**src/rtl/approx_eval_pkg.sv**
```systemverilog
// Shared types and sizing helpers for the approximate-circuit evaluation blocks.
// Latency: n/a (declarations only).
// Backpressure: n/a.
package approx_eval_pkg;

   // Default circuit geometry and error threshold for the sweeper.
   localparam int DEF_N_IN  = 4;
   localparam int DEF_N_OUT = 3;
   localparam int DEF_ET    = 3;

   // Sizes derived from the default geometry.
   localparam int VEC_COUNT = 1 << DEF_N_IN;
   localparam int SUM_W     = DEF_N_OUT + DEF_N_IN;
   localparam int CNT_W     = DEF_N_IN + 1;

   // Sweep controller states.
   typedef enum logic [1:0] {
      ST_IDLE  = 2'd0,
      ST_SWEEP = 2'd1,
      ST_DONE  = 2'd2
   } sweep_state_t;

   // Error sum can reach (2^n_out - 1) * 2^n_in, so n_out + n_in bits suffice.
   function automatic int sum_width(input int n_in, input int n_out);
      return n_out + n_in;
   endfunction

   // Mismatch count can reach 2^n_in, which needs one extra bit.
   function automatic int cnt_width(input int n_in);
      return n_in + 1;
   endfunction

endpackage

```
**src/rtl/approx_abs_err.sv**
```systemverilog
// Absolute difference of two unsigned N_OUT-bit values, plus a non-zero flag.
// Latency: purely combinational.
// Backpressure: none; output follows inputs.
module approx_abs_err #(
   parameter int N_OUT = 3
) (
   input  logic [N_OUT-1:0] a,
   input  logic [N_OUT-1:0] b,
   output logic [N_OUT-1:0] mag,
   output logic             nz
);

   logic [N_OUT:0] diff;
   logic [N_OUT:0] mag_full;

   // Difference is one bit wider so the sign is never lost; negate when negative.
   assign diff     = {1'b0, a} - {1'b0, b};
   assign mag_full = diff[N_OUT] ? (~diff + 1'b1) : diff;
   assign mag      = mag_full[N_OUT-1:0];
   assign nz       = |diff;

endmodule

```
**src/rtl/approx_error_sweeper.sv**
```systemverilog
// Sweeps all 2^N_IN vectors through an exact/approx pair and accumulates error stats.
// Latency: done pulses 2^N_IN+1 cycles after start is sampled; one IDLE cycle between sweeps.
// Backpressure: none; start is ignored while sweeping or reporting.
module approx_error_sweeper
   import approx_eval_pkg::*;
#(
   parameter int N_IN  = DEF_N_IN,
   parameter int N_OUT = DEF_N_OUT,
   parameter int ET    = DEF_ET
) (
   input  logic                              clk,
   input  logic                              rst_n,
   input  logic                              start,
   output logic [N_IN-1:0]                   stim_o,
   input  logic [N_OUT-1:0]                  exact_i,
   input  logic [N_OUT-1:0]                  approx_i,
   output logic                              busy,
   output logic                              done,
   output logic [N_OUT-1:0]                  max_err,
   output logic [N_IN-1:0]                   worst_vec,
   output logic [cnt_width(N_IN)-1:0]        err_count,
   output logic [sum_width(N_IN, N_OUT)-1:0] err_sum,
   output logic                              pass
);

   localparam int SW = sum_width(N_IN, N_OUT);
   localparam int CW = cnt_width(N_IN);

   sweep_state_t     state;
   logic [N_OUT-1:0] cur_err;
   logic             cur_nz;

   approx_abs_err #(.N_OUT(N_OUT)) u_abs_err (
      .a   (exact_i),
      .b   (approx_i),
      .mag (cur_err),
      .nz  (cur_nz)
   );

   // Threshold check is inclusive and read straight off the held worst error.
   assign pass = (int'(max_err) <= ET);

   // Controller, stimulus counter and accumulators; all outputs registered here.
   always_ff @(posedge clk) begin
      if (!rst_n) begin
         state     <= ST_IDLE;
         stim_o    <= '0;
         busy      <= 1'b0;
         done      <= 1'b0;
         max_err   <= '0;
         worst_vec <= '0;
         err_count <= '0;
         err_sum   <= '0;
      end else begin
         case (state)
            ST_IDLE: begin
               done <= 1'b0;
               if (start) begin
                  state     <= ST_SWEEP;
                  busy      <= 1'b1;
                  stim_o    <= '0;
                  max_err   <= '0;
                  worst_vec <= '0;
                  err_count <= '0;
                  err_sum   <= '0;
               end
            end
            ST_SWEEP: begin
               // Strict compare so a tie keeps the earlier vector.
               if (cur_err > max_err) begin
                  max_err   <= cur_err;
                  worst_vec <= stim_o;
               end
               err_count <= err_count + CW'(cur_nz);
               err_sum   <= err_sum + SW'(cur_err);
               stim_o    <= stim_o + 1'b1;
               if (&stim_o) begin
                  state <= ST_DONE;
                  busy  <= 1'b0;
                  done  <= 1'b1;
               end
            end
            ST_DONE: begin
               done  <= 1'b0;
               state <= ST_IDLE;
            end
            default: begin
               state <= ST_IDLE;
               busy  <= 1'b0;
               done  <= 1'b0;
            end
         endcase
      end
   end

endmodule

```
**config.mk**
```make
export PLATFORM = asap7
export DESIGN_NAME = approx_error_sweeper
export DESIGN_NICKNAME = d
export VERILOG_FILES = /design/src/rtl/approx_eval_pkg.sv /design/src/rtl/approx_abs_err.sv /design/src/rtl/approx_error_sweeper.sv
export SDC_FILE = /design/constraint.sdc
export NUM_CORES = 1
export LEC_CHECK = 0
export ABC_CLOCK_PERIOD_IN_PS = 445
export BUFFER_PORTS_ARGS = -buffer_cell BUFx2_ASAP7_75t_R
export CAP_MARGIN = 20
export CORE_AREA = 3 3 8.9 13.3
export CORNER = TC
export DETAILED_ROUTE_END_ITERATION = 12
export DIE_AREA = 0 0 11.9 16.3
export PLACE_DENSITY = 0.71
export SLEW_MARGIN = 20
export SYNTH_ARGS = -nofsm -noshare
export SYNTH_HDL_FRONTEND = slang
export SYNTH_SLANG_ARGS = --single-unit
export TNS_END_PERCENT = 1
```
**constraint.sdc**
```tcl
# times in ps, capacitances in fF
create_clock -name clk -period 445 [get_ports clk]
set_clock_uncertainty 10 [all_clocks]
set_input_delay 0 -clock clk [delete_from_list [all_inputs] [get_ports clk]]
set_output_delay 0 -clock clk [all_outputs]
set_load 3 [all_outputs]
```
### Word-level counts from Yosys, hierarchy flattened

Cells that the tools add are included.

* $add $sub $neg: 5
* order comparisons: 2
* eq/ne operators: 5
* multiplexer cells: 18
* bitwise gates (word level): 2
* reductions and logical operators: 9

Operators by type and width (count)
* $pmux W4 S2: 2
* $pmux W7 S2: 1
* $pmux W5 S2: 1
* $mux W3: 3
* $mux W4: 2
* $add A7 B3 Y7: 1
* $mux W7: 1
* $ne A2 B2 Y1 const B: 3
* $pmux W3 S2: 1
* $reduce_and A2 Y1: 3
* $reduce_and A3 Y1: 2
* $add A5 B1 Y5: 1
* $mux W5: 1
* $add A4 B1 Y4 const B: 1
* $mux W2: 2
* $pmux W2 S2: 1
* $reduce_and A4 Y1: 1
* $reduce_or A4 Y1: 1
* $sub A3 B3 Y4: 1
* $add A3 B1 Y3 const B: 1
* $gt A3 B3 Y1: 1
* $le A3 B2 Y1 const B: 1
* $not A3 Y3: 1
* $pmux W1 S3: 1
* other kinds (6): 7

* register bits: 27
* input port bits: 9
* output and inout port bits: 26

### Logic depth before layout (Yosys ltp)

Gate-level depths: netlist of the first run.

* depth in word-level cells: 7
* depth in mapped cells: 11
* mapped depth without buffers: 11

### Cells and area by module

From an unflattened synthesis of the first run, not the netlist that was laid out.

* cell total of the unflattened synthesis: 176
* area, all modules: 21.797 um^2

By module, submodules not included
* approx_error_sweeper: times used 1, cells each 156, area each 19.508 um^2
* approx_abs_err: times used 1, cells each 20, area each 2.289 um^2

### Least setup slack after synthesis of the first run

OpenSTA, ideal clock, no wires.

* path type: input to register
* start point: input exact_i[0]
* end point: register err_sum[4]
* setup time: 20.4 ps
* data arrival time: 296.7 ps
* data required time: 414.6 ps
* setup slack: 117.9 ps
* stages: 9
* path buffers: 0
* cell sequence: INVx3 -> AND2x2 -> FAx1 -> OA211x2 -> AOI211x1 -> OA21x2 -> MAJx2 -> AND5x1 -> AO221x2

* word-level cells in the longest chain between the ends: 6

RTL lines
* from (decl): line approx_error_sweeper.sv:15 `input logic [N_OUT-1:0] exact_i,`
* $sub A3 B3 Y4 *: line approx_abs_err.sv:17 `assign diff = {1'b0, a} - {1'b0, b};`
* $not A3 Y3: line approx_abs_err.sv:18 `assign mag_full = diff[N_OUT] ? (~diff + 1'b1) : diff;`
* $add A3 B1 Y3: line approx_abs_err.sv:18
* $mux W3 *: line approx_abs_err.sv:18
* $add A7 B3 Y7 *: line approx_error_sweeper.sv:75 `err_sum <= err_sum + SW'(cur_err);`
* $pmux W7 S2 *: line approx_error_sweeper.sv:55 `case (state)`
* to (signal assigned): line approx_error_sweeper.sv:75
* to (decl): line approx_error_sweeper.sv:22 `output logic [sum_width(N_IN, N_OUT)-1:0] err_sum,`

Every way passes the cells marked *; elsewhere a longest branch is shown, timed or not.
A chain may end at the register's enable or synchronous reset.

### Worst setup path after layout of the first run

* start point: input exact_i[0]
* end point: register err_sum[3]

The elaborated chain is that of the path after synthesis.

==> metrics.md, run 1 <==
| Metric | Value |
|---|---|
| Port-buffer cells | `34` |
| Adder-cell share of the synthesized area | `3.52%` |
| Setup CP Type | `in2reg` |
| CTS tree | `done` |
| Syn Area/Cell | `0.122 sq um` |
| Insertion delay to the later sink of the worst-skew pair | `~54 ps` |
| Global-route wire length before repair | `about 810 microns` |
| DRC | `0` |
| Largest family of logic cells by synthesized area | `compound AO/OA/AOI/OAI gates` |
| Area Overhead vs Synth | `23.3%` |
| Critical Path RT | `~480 ps` |
| Arr. time, crit path | `between 300 and 400 ps` |
| LEAKAGE | `roughly 25 nW` |
| Fin crit share | `around 74%` |
| Maxcap violations | `0` |
| Final nets | `about 240` |
| Max Slew Vio Count | `0` |
| Share of cells above drive strength 1 | `roughly 42%` |
| Post-Syn Nets | `approximately 200` |
| Starting Density | `roughly 40%` |
| Fmax | `around 3000 MHz` |
| Power per cell area | `about 6400 nW/um^2` |
| Vias in the first global route | `1726` |
| DR pass1 iterations | `2` |
| GP Congestion | `~0.49` |
| Setup crit end kind | `register` |
| Number of I/O pins | `35` |
| RSZ-0062 raised after global routing | `no` |
| YS warnings | `1` |
| Post-CTS Setup Inserts | `0` |
| Die width | `between 10 and 15 microns` |
| Final setup fails | `0` |
| Drt initial violations | `34` |
| Crit-path max FO | `4` |
| Largest net degree at the start of global routing | `30` |
| Slew HR | `70.3%` |
| GRT Util Overall | `roughly 3.2%` |
| Ant. Diodes | `0` |
| Clock transition at path regs | `just over 50 ps` |
| Commonest cells after routing, fill and taps aside | `42 x BUFx2, 33 x INVx1, 27 x DFFHQNx1` |
| Via count | `between 1500 and 2000` |
| Leading cell type in the layout, fill and taps excluded | `BUFx2` |
| DR WL/cell | `about 1.7 microns` |
| Drt via density | `~5.7` |
| Cell variety after synth | `33` |
| Root Driver | `BUFx2` |
| TritonCTS Buffers | `3` |
| Max Buffers Root-to-Sink | `2` |
| Hold buffer count at cts | `5` |
| Detail Route Antenna Nets | `0` |
| Synth Cell Area | `~23 sq um` |
| CORE AREA | `58.3 sq um` |
| Worst hold path class | `in2reg` |
| Synth Register Bits | `27` |
| VDD IR-drop max | `3.20 mV` |
| Xor/xnor share of the synthesized area | `roughly 5%` |
| DIE HEIGHT | `approximately 16 microns` |
| Post-synthesis compound-gate area fraction | `27.2%` |
| Min Tclk post-route | `328 ps` |
| Startpoint type of the worst setup path | `primary input` |
| Main area contributors after synthesis | `DFFHQNx1 35%, AND2x2 6.9%, AO21x1 6.5%, INVx1 6.3%, AND3x1 5.0%` |
| Synth Instances | `approximately 190` |
| Post_cts resized | `0` |
| Area leader, netlist | `DFFHQNx1` |
| Least-Margin Pin Slew | `approximately 95 ps` |
| Die area | `roughly 190 sq um` |
| Synth top area share | `between 30% and 40%` |
| Setup ws final | `~120 ps` |
| Dpl ws | `between 60 and 70 ps` |
| H-tree depth | `1` |
| Area share of and/or/nand/nor cells after synthesis | `a little over a fifth` |
| Final WL | `between 500 and 600 microns` |
| DP Wirelength | `about 410 microns` |
| Setup TNS | `0 ps` |
| Share of the yosys chip area belonging to registers | `about a third` |
| Status | `finished clean` |
| Clock sink count | `27` |
| Hold Vio Cnt, Final | `0` |
| Num rows | `37` |
| GRT overflow | `0` |
==> where the power goes <==
group          internal, mW  leakage (nW)  switching, mW
combinational        0.0217          17.8         0.0257
sequential           0.0753          5.96        0.00247
clock                0.0293         0.921         0.0240
total                 0.126          24.7         0.0523
==> cells by family (layout without fill, tap and decap cells) <==
group                    after synthesis  count (layout)
AO/OA/AOI/OAI                         54              54
XOR/XNOR                               7               7
adder cells (fa/ha/maj)                5               5
buffers and inverters                 41              79
flip-flops                            27              27
AND/OR/NAND/NOR                       52              52
==> worst paths after layout <==
kind,slack (ps),startpoint,to,depth (start not counted)
max,117,exact_i[0],err_sum[3],12
max reg2reg,155,state[0],err_count[2],6
min reg2reg,56,worst_vec[3],worst_vec[3],2
min,3,exact_i[0],err_sum[0],4
==> metrics by stage <==
stage          utilization, %  power, mW  hold slack (ps)  area (sq um)  cells
2_1_floorplan               -      0.119             11.2          22.8    186
3_3_place_gp             46.4      0.128             41.1          27.0    289
3_5_place_dp             46.4      0.128             41.9          27.0    289
4_1_cts                  48.1      0.179             2.92          28.1    298
5_1_grt                  48.1      0.183             3.55          28.1    298
6_report                 48.1      0.179             2.86          28.1    298
==> flip-flops by register name (all words and copies together) (netlist names) <==
name       cells
busy           1
done           1
err_count      5
err_sum        7
max_err        3
state          2
stim_o         4
worst_vec      4
==> worst max-delay path, cell delays in order <==
cell and delay, ps:
BUFx2 24, INVx3 12, AND2x2 22, FAx1 66
OA211x2 58, AOI211x1 31, OA21x2 35, INVx1 12
FAx1 26, AO21x1 24, AND4x1 31, BUFx2 19
==> synth_stat cells (all sizes together) <==
library cell and count:
AND5 2, AND4 2, OR2 3, NAND2 4
NAND3 1, XOR2 1, INV 36, AOI211 2
AND2 18, AO221 1, DFFHQN 27, FA 2
AO21 17, AOI21 1, AO32 9, OR4 1
AND3 14, OA221 1, NOR2 3, OR3 4
MAJ 3, OA31 1, OAI21 4, OAI22 2
OA21 6, BUF 5, XNOR2 6, OA211 8
AO22 2
==> layout make-up <==
class                      instances  area (sq um)
tap                               74          2.16
timing repair buffer              39          2.84
inverter                          36          1.65
clock buffer                       4         0.656
sequential                        27          7.87
fill                             349          30.2
multi-input combinational        118          12.9
==> metal layers <==
metal  vias up  wire length (microns)  GRT usage, %
M7           -                      0             0
M6           0                      0             0
M5           0                     28          1.36
M4          18                     55          1.84
M3          55                    262          7.05
M2         926                    166          5.31
M1         712                      -             -
Note: power is estimated with default switching activity, not from simulation.
==> inputs of run 2 (changes only) <==
--- a/config.mk
+++ b/config.mk
@@ -5,7 +5,7 @@
 export SDC_FILE = /design/constraint.sdc
 export NUM_CORES = 1
 export LEC_CHECK = 0
-export ABC_CLOCK_PERIOD_IN_PS = 445
+export ABC_CLOCK_PERIOD_IN_PS = 340
 export BUFFER_PORTS_ARGS = -buffer_cell BUFx2_ASAP7_75t_R
 export CAP_MARGIN = 20
 export CORE_AREA = 3 3 8.9 13.3
==> constraint.sdc (replaced) <==
# times in ps, capacitances in fF
create_clock -name clk -period 340 [get_ports clk]
set_clock_uncertainty 10 [all_clocks]
set_input_delay 0 -clock clk [delete_from_list [all_inputs] [get_ports clk]]
set_output_delay 0 -clock clk [all_outputs]
set_load 3 [all_outputs]
==> metrics.md, run 2 (synthesis gave the netlist of run 1 again) <==
| Metric | Value |
|---|---|
| Status | `finished clean` |
| Max reg flops | `7 (unchanged)` |
| Biggest regs | `err_sum (7), err_count (5)` |
| Setup crit end kind | `register` |
| Port-buffer cells | `34 (unchanged)` |
| Maxcap violations | `0 (unchanged)` |
| Num rows | `37 (unchanged)` |
| Clock sink count | `27 (unchanged)` |
| Crit path launch | `exact_i[0]` |
| Setup TNS | `0 ps (unchanged)` |
| RSZ-0062 raised after global routing | `no` |
| Slew HR | `69.2% (-1.1 points)` |
| Die width | `11.9 microns (unchanged)` |
| R2r setup slk | `68 ps (-87 ps)` |
| LEAKAGE | `25.4 nW (+2.9%)` |
| Share of cells above drive strength 1 | `44.6% (+2.2 points)` |
| Max Slew Vio Count | `0 (unchanged)` |
| Max Buffers Root-to-Sink | `2 (unchanged)` |
| DR WL/cell | `1.67 microns (-2.9%)` |
| Setup ws final | `32.9 ps (-84.5 ps)` |
| Total chip power | `0.218 mW (+22%)` |
| DP Wirelength | `422 microns (+2.4%)` |
| CORE AREA | `58.3 sq um (unchanged)` |
| Critical Path RT | `371 ps (-107 ps)` |
| Clock transition at path regs | `47 ps (-4 ps)` |
| Arr. time, crit path | `338 ps (-22 ps)` |
| Least-Margin Pin Slew | `98.5 ps (+3.46 ps)` |
| DIE HEIGHT | `16.3 microns (unchanged)` |
| Detail Route Antenna Nets | `0 (unchanged)` |
| Top reg by flops | `err_sum` |
| Critical R2R Launch | `state[0]` |
| Largest net degree at the start of global routing | `31 (+3.3%)` |
| Setup CP Type | `in2reg` |
| GP Congestion | `0.489 (-0.37%)` |
| Number of I/O pins | `35 (unchanged)` |
| Hold Vio Cnt, Final | `0 (unchanged)` |
| Global-route wire length before repair | `782 microns (-3.1%)` |
| VDD IR-drop max | `4.43 mV (+39%)` |
| Root Driver | `BUFx2` |
| Final nets | `245 (+3.8%)` |
| Worst hold path class | `in2reg` |
| Fin crit share | `about nine tenths` |
| Filler cells | `339 (-2.9%)` |
| DR pass1 iterations | `3 (+1)` |
| CTS tree | `done` |
| Post-CTS Setup Inserts | `0 (unchanged)` |
| Min Tclk post-route | `a little over 300 ps` |
| Vias in the first global route | `1685 (-2.4%)` |
| Dpl ws | `-16.5 ps (-81.0 ps)` |
| Crit-path max FO | `4 (unchanged)` |
| Fmax | `3260 MHz` |
| Drt initial violations | `23 (-32%)` |
| Hold_sp | `rst_n` |
| Commonest cells after routing, fill and taps aside | `41 x BUFx2, 33 x INVx1, 27 x DFFHQNx1` |
| Die area | `194 sq um (unchanged)` |
| Power per cell area | `7630 nW/um^2 (+20%)` |
| GRT Util Overall | `3.13% (-0.086 points)` |
| DRC | `0 (unchanged)` |
| GRT overflow | `0 (unchanged)` |
| Insertion delay to the later sink of the worst-skew pair | `52 ps (-2 ps)` |
| H-tree depth | `1 (unchanged)` |
| Final setup fails | `0 (unchanged)` |
| Leading cell type in the layout, fill and taps excluded | `BUFx2` |
| Hold WS | `3.13 ps (+0.262 ps)` |
| Drt via density | `5.77 (+0.47%)` |
| Final WL | `512 microns (unchanged)` |
| Starting Density | `39.1% (unchanged)` |
| Via count | `1771 (+3.5%)` |
| Startpoint type of the worst setup path | `primary input` |
| Ant. Diodes | `0 (unchanged)` |
| Area Overhead vs Synth | `25.8%` |
| TritonCTS Buffers | `3 (unchanged)` |
run 2: final cells by class:
cell class	instances	area (sq um)	area share, %
flip-flops and latches	27	7.87	27.5
clock buffers	4	0.423	1.48
well taps	74	2.16	7.54
inverters	36	1.65	5.76
multi-input cells	118	12.9	45.0
repair buffers	48	3.65	12.7
run 2: where the power goes:
part	switching, mW	total [mW]	internal [mW]
logic	0.0345	0.0665	0.0319
registers	0.00324	0.102	0.0985
clock network	0.0287	0.0502	0.0215
total	0.0664	0.218	0.152
run 2: per-stage QoR:
step           utilization (%)  instance area, sq um  instances
3_5_place_dp              47.9                  27.9        299
3_3_place_gp              47.9                  27.9        299
4_1_cts                   49.1                  28.6        307
6_report                  49.1                  28.6        307
5_1_grt                   49.1                  28.6        307
2_1_floorplan                -                  22.8        186
run 2: what timing repair did:
item | in CTS | in global routing
hold buffers | 4 | 0
endpoints found under the hold margin | 23 | 0
resized for setup | 0 | 0
run 2: worst max-delay path, stage by stage:
cell	delay, ps
BUFx2	19
INVx3	8
AND2x2	21
FAx1	59
OA211x2	55
AOI211x1	31
OA21x2	35
INVx1	12
FAx1	26
AO21x1	23
AND4x1	30
BUFx2	18
run 2: path summary, 6_finish.rpt:
path,to,cells after the start
max,err_sum[3],12
min,err_count[3],3
max reg2reg,err_count[3],6
min reg2reg,worst_vec[3],2
run 2: layer usage:
metal,wire (microns),global-route usage [%],vias to the layer above
M2,161,5.33,967
M7,0,0,-
M3,271,6.87,57
M4,58,1.89,18
M5,20,1.05,0
M1,-,-,729
M6,0,0,0
